===== config.mk =====
export PLATFORM = ihp-sg13g2
export DESIGN_NAME = data_mem_responder
export DESIGN_NICKNAME = d
export VERILOG_FILES = /design/src/rtl/data_mem_responder.sv
export SDC_FILE = /design/constraint.sdc
export NUM_CORES = 2
export LEC_CHECK = 0
export BUFFER_PORTS_ARGS = -buffer_cell sg13g2_buf_2
export CORE_ASPECT_RATIO = 1.25
export CORE_MARGIN = 20
export CORE_UTILIZATION = 55
export CTS_BUF_LIST = sg13g2_buf_8 sg13g2_buf_16
export DETAILED_ROUTE_END_ITERATION = 10
export GPL_TIMING_DRIVEN = 0
export PLACE_DENSITY = 0.74
export SYNTH_ARGS = -nofsm -noshare
export SYNTH_HDL_FRONTEND = slang
export SYNTH_SLANG_ARGS = --single-unit

===== constraint.sdc =====
create_clock -name clk -period 2 [get_ports clk]
set_clock_uncertainty 0.05 [all_clocks]
set_input_delay 0.4 -clock clk [delete_from_list [all_inputs] [get_ports clk]]
set_output_delay 0.4 -clock clk [all_outputs]
set_load 0.005 [all_outputs]

===== src/rtl/data_mem_responder.sv =====
`default_nettype none
// ============================================================================
//  Module      : data_mem_responder
//  Description : Word-addressed data memory slave with a fixed, parameterised
//                response latency, byte-enable writes and error reporting for
//                misaligned or out-of-range accesses.
//  Revision    : 1.0 - initial release
// ============================================================================
module data_mem_responder #(
  parameter int DEPTH   = 64,
  parameter int LATENCY = 2
) (
  input  logic        clk,
  input  logic        clrn,
  input  logic        req,
  input  logic        we,
  input  logic [31:0] addr,
  input  logic [31:0] wdata,
  input  logic [3:0]  be,
  output logic        ready,
  output logic        ack,
  output logic [31:0] rdata,
  output logic        err
);

  localparam int         c_idx_w    = $clog2(DEPTH);
  localparam logic [3:0] c_cnt_load = 4'(LATENCY - 1);

  localparam logic [1:0] c_st_idle = 2'd0;
  localparam logic [1:0] c_st_wait = 2'd1;
  localparam logic [1:0] c_st_resp = 2'd2;

  logic [1:0]  r_state;
  logic [1:0]  w_next;
  logic [3:0]  r_cnt;

  // Request fields captured on the accept edge
  logic        r_we;
  logic [31:0] r_addr;
  logic [31:0] r_wdata;
  logic [3:0]  r_be;

  // Response registers
  logic        r_err;
  logic [31:0] r_rdata;

  // Storage array; intentionally not reset
  logic [31:0] mem [DEPTH];

  logic               w_accept;
  logic               w_enter_resp;
  logic               w_acc_we;
  logic [31:0]        w_acc_addr;
  logic [31:0]        w_acc_wdata;
  logic [3:0]         w_acc_be;
  logic               w_acc_bad;
  logic [c_idx_w-1:0] w_acc_idx;

  assign w_accept     = (r_state == c_st_idle) && req;
  assign w_enter_resp = (r_state != c_st_resp) && (w_next == c_st_resp);

  // With a single-cycle latency the array is accessed on the same edge that
  // accepts the request, so the live inputs must feed the access path; for
  // longer latencies the captured copy is used so later input changes are
  // invisible to the in-flight transaction.
  generate
    if (LATENCY == 1) begin : g_direct_access
      assign w_acc_we    = we;
      assign w_acc_addr  = addr;
      assign w_acc_wdata = wdata;
      assign w_acc_be    = be;
    end else begin : g_captured_access
      assign w_acc_we    = r_we;
      assign w_acc_addr  = r_addr;
      assign w_acc_wdata = r_wdata;
      assign w_acc_be    = r_be;
    end
  endgenerate

  // Misaligned or beyond the array -> error response, no array side effects
  assign w_acc_bad = (w_acc_addr[1:0] != 2'b00) ||
                     ({2'b00, w_acc_addr[31:2]} >= 32'(DEPTH));
  assign w_acc_idx = w_acc_addr[c_idx_w+1:2];

  // State register
  always_ff @(posedge clk or negedge clrn) begin
    if (!clrn) begin
      r_state <= c_st_idle;
    end else begin
      r_state <= w_next;
    end
  end

  // Next-state logic: IDLE -> (WAIT ->)* RESP -> IDLE
  always_comb begin
    w_next = r_state;
    case (r_state)
      c_st_idle: begin
        if (req) begin
          w_next = (LATENCY == 1) ? c_st_resp : c_st_wait;
        end
      end
      c_st_wait: begin
        if (r_cnt <= 4'd1) begin
          w_next = c_st_resp;
        end
      end
      c_st_resp: begin
        w_next = c_st_idle;
      end
      default: begin
        w_next = c_st_idle;
      end
    endcase
  end

  // Output decode: handshake flags follow the state, error only with ack
  always_comb begin
    ready = (r_state == c_st_idle);
    ack   = (r_state == c_st_resp);
    err   = (r_state == c_st_resp) && r_err;
    rdata = r_rdata;
  end

  // Latency counter: loaded on accept, counts down while waiting
  always_ff @(posedge clk or negedge clrn) begin
    if (!clrn) begin
      r_cnt <= 4'd0;
    end else if (w_accept) begin
      r_cnt <= c_cnt_load;
    end else if ((r_state == c_st_wait) && (r_cnt != 4'd0)) begin
      r_cnt <= r_cnt - 4'd1;
    end
  end

  // Capture the request fields on the accept edge
  always_ff @(posedge clk or negedge clrn) begin
    if (!clrn) begin
      r_we    <= 1'b0;
      r_addr  <= 32'h0;
      r_wdata <= 32'h0;
      r_be    <= 4'h0;
    end else if (w_accept) begin
      r_we    <= we;
      r_addr  <= addr;
      r_wdata <= wdata;
      r_be    <= be;
    end
  end

  // Response data and error flag, updated only on the edge entering RESP
  always_ff @(posedge clk or negedge clrn) begin
    if (!clrn) begin
      r_err   <= 1'b0;
      r_rdata <= 32'h0;
    end else if (w_enter_resp) begin
      r_err <= w_acc_bad;
      if (w_acc_bad) begin
        r_rdata <= 32'h0;
      end else if (!w_acc_we) begin
        r_rdata <= mem[w_acc_idx];
      end
    end
  end

  // Byte-lane array write on the edge entering RESP; gated by clrn so a
  // request presented while reset is held can never reach the array
  always_ff @(posedge clk) begin
    if (clrn && w_enter_resp && w_acc_we && !w_acc_bad) begin
      for (int i = 0; i < 4; i++) begin
        if (w_acc_be[i]) begin
          mem[w_acc_idx][8*i +: 8] <= w_acc_wdata[8*i +: 8];
        end
      end
    end
  end

endmodule
`default_nettype wire


===== ihp-sg13g2_excerpts/config.mk =====
# Some lines of ihp-sg13g2/config.mk
# The design's config.mk overrides what is set with ?=.
export DONT_USE_CELLS += \
sg13g2_lgcp_1 \
sg13g2_sighold \
sg13g2_slgcp_1 \
sg13g2_dfrbp_2
export MIN_ROUTING_LAYER    ?= Metal2
export MAX_ROUTING_LAYER    ?= Metal5

===== ihp-sg13g2_excerpts/tech.lef =====
# Some lines of ihp-sg13g2/lef/sg13g2_tech.lef
LAYER Metal1
  TYPE ROUTING ;
  DIRECTION HORIZONTAL ;
  PITCH 0.42 ;
  WIDTH 0.16 ;
END Metal1
LAYER Metal2
  TYPE ROUTING ;
  DIRECTION VERTICAL ;
  PITCH 0.48 ;
  WIDTH 0.20 ;
END Metal2
LAYER Metal3
  TYPE ROUTING ;
  DIRECTION HORIZONTAL ;
  PITCH 0.42 ;
  WIDTH 0.20 ;
END Metal3
LAYER Metal4
  TYPE ROUTING ;
  DIRECTION VERTICAL ;
  PITCH 0.48 ;
  WIDTH 0.20 ;
END Metal4
LAYER Metal5
  TYPE ROUTING ;
  DIRECTION HORIZONTAL ;
  PITCH 0.42 ;
  WIDTH 0.20 ;
END Metal5
# Some lines of ihp-sg13g2/lef/sg13g2_stdcell.lef
SITE CoreSite
  CLASS CORE ;
  SIZE 0.48 BY 3.78 ;
END CoreSite

===== ihp-sg13g2_excerpts/setRC.tcl =====
# Some lines of ihp-sg13g2/setRC.tcl
# Resistance in kohm and capacitance in pF, per um of wire. Final timing uses extracted values instead.
set_layer_rc -layer Metal2 -resistance 2.53519E-03 -capacitance 1.69121E-04
set_layer_rc -layer Metal3 -resistance 1.54329E-03 -capacitance 1.82832E-04
set_layer_rc -layer Metal4 -resistance 6.31424E-04 -capacitance 1.66454E-04
set_layer_rc -layer Metal5 -resistance 6.84051E-04 -capacitance 8.57431E-05
set_wire_rc -signal -resistance 2.07259E-03 -capacitance 1.73072E-04
set_wire_rc -clock -resistance 2.48603E-03 -capacitance 1.44812E-04

===== ihp-sg13g2_excerpts/cells.lib =====
/* Parts of the Liberty data used for synthesis and timing (excerpt, values as in the source).
   Cells: for some kinds of gate, the type with the most total area after synthesis. It also covers
   part of the worst setup path after synthesis. Delay tables are given for some arcs of that path.
   Everything else is left out. */
/* ihp-sg13g2/lib/sg13g2_stdcell_typ_1p20V_25C.lib */
library (sg13g2_stdcell_typ_1p20V_25C) {
  delay_model : table_lookup;
  capacitive_load_unit (1,pf);
  leakage_power_unit : "1pW";
  time_unit : "1ns";
  voltage_unit : "1V";
  nom_temperature : 25;
  nom_voltage : 1.2;
  operating_conditions (sg13g2_stdcell_typ_1p20V_25C) {
    process : 1;
    temperature : 25;
    voltage : 1.2;
  }
  lu_table_template (TIMING_DELAY_7x7ds1) {
    variable_1 : input_net_transition;
    variable_2 : total_output_net_capacitance;
  }
  cell (sg13g2_buf_8) {
    area : 23.5872;
    cell_leakage_power : 692.69;
    pin (X) {
      direction : "output";
      function : "A";
      timing () {
        related_pin : "A";
        timing_sense : positive_unate;
        timing_type : combinational;
        cell_fall (TIMING_DELAY_7x7ds1) {
          index_1 ("0.0186, 0.0966, 0.174, 0.3294, 0.6408, 1.263, 2.5074");
          index_2 ("0.001, 0.1872, 0.312, 0.5184, 0.864, 1.44, 2.4");
          values ( \
            "0.0630408, 0.128584, 0.164302, 0.222447, 0.319423, 0.480942, 0.749679", \
            "0.100198, 0.166951, 0.202729, 0.260967, 0.357986, 0.519298, 0.787991", \
            "0.124937, 0.193854, 0.229647, 0.287936, 0.384826, 0.546217, 0.814808", \
            "0.160674, 0.234479, 0.270332, 0.328381, 0.425315, 0.58644, 0.855168", \
            "0.209615, 0.292884, 0.329405, 0.386781, 0.483137, 0.643491, 0.912004", \
            "0.270826, 0.368124, 0.405768, 0.465241, 0.5607, 0.720198, 0.98756", \
            "0.347584, 0.465706, 0.509064, 0.569767, 0.666411, 0.82741, 1.09411" \
          );
        }
      }
    }
    pin (A) {
      direction : "input";
      capacitance : 0.00856578;
    }
  }
  cell (sg13g2_dfrbpq_1) {
    area : 48.9888;
    cell_leakage_power : 510.516;
    pin (Q) {
      direction : "output";
      function : "IQ";
      timing () {
        related_pin : "CLK";
        timing_sense : non_unate;
        timing_type : rising_edge;
        cell_fall (TIMING_DELAY_7x7ds1) {
          index_1 ("0.0186, 0.0966, 0.174, 0.3294, 0.6408, 1.263, 2.5074");
          index_2 ("0.001, 0.0234, 0.039, 0.0648, 0.108, 0.18, 0.3");
          values ( \
            "0.154285, 0.209118, 0.243731, 0.300859, 0.396453, 0.555453, 0.820278", \
            "0.191894, 0.246853, 0.281603, 0.338701, 0.434144, 0.593605, 0.857955", \
            "0.217177, 0.272107, 0.306819, 0.363899, 0.459339, 0.618299, 0.883161", \
            "0.253708, 0.308658, 0.343414, 0.400468, 0.495945, 0.654813, 0.919667", \
            "0.304544, 0.359502, 0.394272, 0.451322, 0.546755, 0.705678, 0.97054", \
            "0.373717, 0.428682, 0.463415, 0.520528, 0.615938, 0.774976, 1.03977", \
            "0.460282, 0.51517, 0.549932, 0.607023, 0.702482, 0.861511, 1.12629" \
          );
        }
      }
    }
    pin (CLK) {
      direction : "input";
      capacitance : 0.00276968;
    }
    pin (D) {
      direction : "input";
      capacitance : 0.00141962;
    }
    pin (RESET_B) {
      direction : "input";
      capacitance : 0.00508666;
    }
    ff (IQ,IQN) {
      clear : "RESET_B'";
      clocked_on : "CLK";
      next_state : "D";
    }
  }
  cell (sg13g2_mux2_1) {
    area : 18.144;
    cell_leakage_power : 246.339;
    pin (X) {
      direction : "output";
      function : "(!S*A0)+(S*A1)";
    }
    pin (A0) {
      direction : "input";
      capacitance : 0.00278055;
    }
    pin (A1) {
      direction : "input";
      capacitance : 0.00288461;
    }
    pin (S) {
      direction : "input";
      capacitance : 0.00505031;
    }
  }
  cell (sg13g2_nor4_2) {
    area : 21.7728;
    pin (Y) {
      direction : "output";
      function : "!(A+B+C+D)";
      timing () {
        related_pin : "A";
        timing_sense : negative_unate;
        timing_type : combinational;
        cell_rise (TIMING_DELAY_7x7ds1) {
          index_1 ("0.0186, 0.0966, 0.174, 0.3294, 0.6408, 1.263, 2.5074");
          index_2 ("0.001, 0.0468, 0.078, 0.1296, 0.216, 0.36, 0.6");
          values ( \
            "0.111204, 0.386114, 0.570494, 0.875226, 1.38517, 2.23498, 3.65122", \
            "0.13666, 0.41212, 0.597162, 0.9026, 1.41326, 2.26325, 3.67965", \
            "0.153314, 0.431654, 0.616906, 0.92241, 1.43355, 2.28362, 3.69974", \
            "0.175937, 0.465974, 0.651832, 0.95763, 1.47227, 2.31937, 3.73643", \
            "0.202236, 0.523651, 0.715443, 1.02435, 1.53574, 2.3867, 3.80406", \
            "0.226634, 0.61119, 0.819002, 1.14323, 1.66535, 2.51877, 3.93516", \
            "0.251214, 0.738489, 0.981652, 1.3404, 1.89618, 2.77534, 4.20275" \
          );
        }
      }
    }
    pin (A) {
      direction : "input";
      capacitance : 0.00575888;
    }
    pin (B) {
      direction : "input";
      capacitance : 0.00571716;
    }
    pin (C) {
      direction : "input";
      capacitance : 0.00567206;
    }
    pin (D) {
      direction : "input";
      capacitance : 0.00553397;
    }
  }
}

After elaboration in Yosys (flattened, before gate mapping)
Memories as Yosys holds them, arrays and structs flattened.
Cells that the tools add are included.

word-level totals
  flip-flop bits (word level) = 108
  memory bits (writable) = 2048
  input port bits = 72
  output and inout bits = 35
  logic and storage cells = 50
  memories = 1

memories
  name  depth  width  rd ports  clocked after memory_dff  wr ports  RTL line  text
  mem   64     32     1         0                         1         48        logic [31:0] mem [DEPTH];

operators by class
  add/sub/neg operators = 1
  $lt $le $gt $ge = 2
  equal/unequal tests = 5
  mux-type cells = 19
  reductions and logical operators = 14

operator list
  cell                   number
  $mux W32               2
  $ge A30 B7 Y1 const B  1
  $mux W1                12
  $mux W4                2
  $logic_and A1 B1 Y1    7
  $eq A2 B2 Y1 const B   2
  $le A4 B1 Y1 const B   1
  $mux W2                2
  $pmux W2 S2            1
  $reduce_bool A2 Y1     2
  $reduce_bool A4 Y1     1
  $sub A4 B1 Y4 const B  1
  $eq A2 B1 Y1 const B   1
  $logic_not A2 Y1       1
  $ne A2 B1 Y1 const B   1
  $ne A2 B2 Y1 const B   1
  $reduce_and A2 Y1      1
  $logic_not A1 Y1       1
  $logic_or A1 B1 Y1     1

Logic depth before layout (Yosys ltp)
  word-level depth = 10
  gate-level depth with buffers = 12
  gate-level depth less buffers = 7

Least setup slack after synthesis
OpenSTA, ideal clock, no wires.

  kind = flip-flop to flip-flop
  start point = register r_addr[25]
  end point = memory mem[58][9]
  setup time = 0.118 ns
  data arrival time = 1.390 ns
  required time = 1.832 ns
  setup slack = 0.442 ns
  stages on the path, launching flop included = 13
  buffers on the path = 5
  clock period less this slack = 1.558 ns
  cells stage by stage = dfrbpq_1 -> nor4_2 -> nand4_1 -> nor2_2 -> buf_8 -> and3_2 -> buf_8 -> and2_2 -> buf_16 -> buf_16 -> nand2_2 -> buf_8 -> mux2_1

between the ends
  longest elaborated chain between the ends = 6

ends and longest elaborated chain
  item                           RTL line  text
  from (decl)                    39        logic [31:0] r_addr;
  from (signal assigned)         145       r_addr <= addr;
  $ge A30 B7 Y1                  82        ({2'b00, w_acc_addr[31:2]} >= 32'(DEPTH));
  $logic_or A1 B1 Y1             81        assign w_acc_bad = (w_acc_addr[1:0] != 2'b00) ||
  $logic_not A1 Y1               169       if (clrn && w_enter_resp && w_acc_we && !w_acc_bad) begin
  $logic_and A1 B1 Y1            169
  $mux W1                        169
  $mux W1 (not written as such)  172       mem[w_acc_idx][8*i +: 8] <= w_acc_wdata[8*i +: 8];
  to (decl)                      48

No other way between the ends.

Worst setup path in the final report
  start point = register r_addr[3]
  end point = register r_rdata[18], in the netlist rdata[18]

between the ends
  longest elaborated chain between the ends = 4
  elaborated cells between the ends (all ways) = 7
  classes of those cells = order compare: 1; eq/ne: 1; mux: 2; reduce/logical: 2; memory: 1

ends and longest elaborated chain
  item                                RTL line  text
  $ge A30 B7 Y1                       82
  $logic_or A1 B1 Y1                  81
  $ne A2 B1 Y1 (no source line)       --
  $reduce_and A2 Y1 (no source line)  --
  to (signal assigned)                161       r_rdata <= mem[w_acc_idx];
  to (decl)                           45        logic [31:0] r_rdata;

Parallel ways exist; a longest one is shown, timed or not. The select of a mux whose other input is x is not followed.
A chain may end at the register's enable or synchronous reset.

The excerpt's cells in the synthesized netlist
cells by type
  cell                           number  total area (um^2)
  dfrbpq_1                       2156    105619.9
  mux2_1                         2509    45523.3
  buf_8                          294     6934.6
  nor4_2                         5       108.9
  types not in the excerpt (32)  2719    30272.6
  total                          7683    188459.3

Worst setup path after synthesis, arc by arc
OpenSTA, ideal clock, no wires.

start of the path
  kind = flip-flop to flip-flop
  clock arrival at the launching flip-flop = 0.0000 ns

arc by arc
  cell      arc     transitions  input slew (ns)  output load (pF)  cell delay (ns)  output arrival (ns)
  dfrbpq_1  CLK->Q  rise->fall   0.0000           0.0086            0.1638           0.1638
  nor4_2    A->Y    fall->rise   0.0362           0.0031            0.1297           0.2935
  nand4_1   D->Y    rise->fall   0.0905           0.0058            0.1460           0.4394
  nor2_2    A->Y    fall->rise   0.1074           0.0087            0.0905           0.5299
  buf_8     A->X    rise->rise   0.0644           0.0306            0.0898           0.6197
  and3_2    B->X    rise->rise   0.0307           0.0087            0.1411           0.7608
  buf_8     A->X    rise->rise   0.0452           0.0285            0.0796           0.8404
  and2_2    B->X    rise->rise   0.0288           0.0173            0.1186           0.9590
  buf_16    A->X    rise->rise   0.0542           0.0986            0.0926           1.0516
  buf_16    A->X    rise->rise   0.0396           0.0568            0.0772           1.1288
  nand2_2   A->Y    rise->fall   0.0289           0.0084            0.0473           1.1761
  buf_8     A->X    fall->fall   0.0496           0.0400            0.0916           1.2678
  mux2_1    S->X    fall->rise   0.0314           0.0014            0.1223           1.3900

at the end point
  data arrival time = 1.3900 ns
  required time = 1.8322 ns
  setup slack = 0.4421 ns

==> results list <==
- RR Startpoint: r_addr[3]
* Share of the clock period used by the worst path after layout: 131%
- Net switching is 29.5% of the power.
* Clock Pin Slew Worst Setup and Hold Paths: 0.02 ns
* Max-fanout violation count: 13
* Number of tap cells inserted: 0
- Fin. Hold Viols: 0
- The H-tree generated during clock tree synthesis spans 6 levels.
* Cell type of the slowest stage on the worst timing path: sg13g2_nand4_1
* Register bit count reported by yosys: 2156
- For the finished layout, the period the worst path requires is 2.61 ns.
* Vias in the first global route: 79200
- The tightest hold path in the finished design has a slack of 0.199 ns.
* Leftover overflow at the end of global routing: 0
- Final Max Tran Viols: 0
* Root buf cell: sg13g2_buf_16
* Kind of launch point of the worst setup path: flip-flop
* Count of synthesis-stage warnings from yosys: 1
- Net load switching power: 42.2 mW
* Post-synthesis instance area: 188000 um^2
* Post-synth cell types: 36
- After legalization and detailed placement, the total HPWL measured 626000 um.
- Measured on the finished design, the core utilization comes to 72.5%.
* Worst Tran Pin Value: 0.769 ns
- Cell with the most instances on the worst path: sg13g2_buf_8
- Die footprint: 391000 um^2
- Inserted Clock Buffers: 351
* Maximum vdd drop: 15.7 mV
* Leakage power summed over all cells: 8320 nW
* CP required: 2.29 ns
* Critical-path cell list: buf_8, buf_16, buf_16, inv_2, buf_8, buf_8, buf_4, buf_8, nor2_2, a22oi_1, nand4_1, nor3_2, o21ai_1
* Post-Syn Area per Cell: 24.5 um^2
* Routed wire length per instance: 74.3 um
- Port buffering added 106 buffers.
* Num rows: 172
* Initial core utilization: 55.4%
* Synth top area share: 56.0%
* Clock network fraction of total power: 30.3%
- Cells with a size suffix above 1 make up 18.8% of the layout.
* Die span in y: 694 um
- Remaining design rule violation count: 0
* Max-cap violations: 0
* Largest incremental delay on the critical path: 0.53 ns
- Primary FF master, synth: sg13g2_dfrbpq_1
- Cell accounting for the most synthesized area: sg13g2_dfrbpq_1
- The clock reaches the later pin of the worst-skew pair after 0.50 ns.
- The clock net in this run drives a total of 2156 sinks.
- The total area inside the core boundary comes to 340000 um^2.
* Combinational share of power: 28.3%
* Overall routed net length: 846000 um
* Max Clock Freq: 383 MHz
* Buffers plus inverters on the worst setup path: 8
* Dominant cell by count in the synthesized netlist: sg13g2_mux2_1
* DR pass1 iterations: 7
* DRT iter0 DRCs: 15400
- Post-synth top cells: sg13g2_mux2_1 (2509), sg13g2_dfrbpq_1 (2156), sg13g2_a22oi_1 (497)
- Final count of negative-setup-slack endpoints: 1991
- After technology mapping, the gate count stands at 7683.
* Number of buffers on the longest clock path: 4
- Clock tree from TritonCTS: done
* Type of the tightest min-delay check: primary input to flip-flop
* Largest net degree at the start of global routing: 17
- The die is 564 um wide.
* GR Util All Layers: 26.4%
- Register share of total power: 41.4%
- Power consumption: 143 mW
- Wire length of the first global-routing pass: 1030000 um
* Violations in the final reports: fanout limit, setup timing
- Crit-path max FO: 8
- Worst Path Arrival: 2.90 ns
- In this run the most critical hold path is launched from req.
- Final setup slack of the worst path: -0.613 ns
- Path type of the worst setup path: flip-flop to flip-flop
- Among cell families on the critical path, the largest total delay comes from buffers and inverters.
- Routed via count: 91400
* Layout-stage area growth over the synthesis result: 30.8%
* Largest cells by area after synthesis: sg13g2_dfrbpq_1 (56%), sg13g2_mux2_1 (24%), sg13g2_buf_8 (3.7%)
* # nets final: 11400
* Top Ports: 107
* Internal Pwr Total: 101 mW
* Portion of the post-synthesis area used by sequential elements: 56.0%
- Routed Antenna Nets: 0
- Rel. slew slack: 69.3%
- Power spread over the standard cell area amounts to 579 nW/um^2.
* Outcome: complete, but fails checks
* Final estimated routing congestion in global placement: 0.633
* Setup repair after global routing missed its margin: true
* Vias per inst: 8.03
- Number of antenna violations at the first check in global routing: 37
- Crit path capture type: flip-flop
- CP Launch Point: r_addr[3]
==> layout by cell type, fill, tap and decap left out, types with 80 or more instances in the layout <==
| cell type | instances |
|---|---|
| sg13g2_a21oi_1 | 134 |
| sg13g2_a221oi_1 | 165 |
| sg13g2_a22oi_1 | 497 |
| sg13g2_buf_1 | 713 |
| sg13g2_buf_16 | 707 |
| sg13g2_buf_2 | 294 |
| sg13g2_buf_4 | 249 |
| sg13g2_buf_8 | 493 |
| sg13g2_dfrbpq_1 | 2149 |
| sg13g2_mux2_1 | 2505 |
| sg13g2_mux4_1 | 80 |
| sg13g2_nand2_1 | 121 |
| sg13g2_nand2_2 | 220 |
| sg13g2_nor2_1 | 157 |
| sg13g2_nor2_2 | 102 |
| sg13g2_o21ai_1 | 313 |
| sg13g2_tiehi | 2048 |
==> state kept, by name (all words and copies together) (netlist names) <==
| register | cells |
|---|---|
| r_be | 4 |
| mem | 2048 |
| r_wdata | 32 |
| r_err | 1 |
| r_cnt | 4 |
| r_addr | 32 |
| rdata | 32 |
| r_we | 1 |
| r_state | 2 |
==> final timing paths <==
kind	endpoint	slack (ns)	cells after the start
max	rdata[18]	-0.61	13
min	r_state[0]	0.20	4
max reg2reg	rdata[18]	-0.61	13
min reg2reg	rdata[23]	0.23	2
max in group asynchronous	r_addr[10]	0.45	5
min in group asynchronous	rdata[28]	0.45	2
==> power groups by stage <==
stage	Combinational, mW	Clock [mW]	Sequential (mW)
6_report	40.4	43.3	59.1
4_1_cts	34.4	42.3	59.1
3_5_place_dp	29.1	0	59.6
2_1_floorplan	9.73	0	59.5
5_1_grt	38.8	43.9	59.1
3_3_place_gp	24.5	0	59.6
==> what timing repair did <==
action | CTS | global route
hold buffers | 68 | 1
endpoints found under the setup margin | 2104 | 2101
setup buffers | 178 | 307
pin swaps | 133 | 207
endpoints found under the hold margin | 68 | 1
resized for setup | 1088 | 497
==> area by class of cell <==
| type | instances | area (um^2) |
|---|---|---|
| antenna | 40 | 218 |
| multi-input combinational | 4587 | 69300 |
| fill | 12900 | 93700 |
| timing repair buffer | 1237 | 21700 |
| clock inverter | 1 | 10.9 |
| clock buffer | 393 | 17800 |
| buffer | 902 | 16800 |
| inverter | 21 | 118 |
| sequential | 2156 | 106000 |
| tie | 2048 | 14900 |
==> per-stage QoR <==
step	area, um^2	TNS, ns	cells	setup WS, ns
finish	247000	-407.10	11400	-0.613
CTS	238000	-296.18	11100	-0.507
global placement	204000	-3622.82	9836	-1.82
global route	246000	-199.59	11400	-0.665
floorplan	203000	0	9730	0.442
detailed placement	209000	-3030.79	10400	-3.70
==> cells by family after synthesis <==
logic type	synth area share, %
and+or+nand+nor	4.10
AOI/OAI and AO/OA	6.60
DFF	56.0
buffers and inverters	7.48
muxes	25.8
other	0.00385
==> worst min-delay path, cell delays in order <==
cell,delay (ns)
sg13g2_buf_2,0.06
sg13g2_nand2b_1,0.04
sg13g2_buf_1,0.11
sg13g2_a21oi_1,0.07
==> layer usage <==
| metal | global-route usage, % | routed length, um | vias up |
|---|---|---|---|
| Metal1 | - | - | 35000 |
| Metal5 | 1.34 | 36700 | - |
| Metal3 | 40.0 | 327000 | 10200 |
| Metal2 | 52.1 | 290000 | 43400 |
| Metal4 | 14.5 | 193000 | 2804 |
No activity file was read; power rests on OpenSTA's default activity.
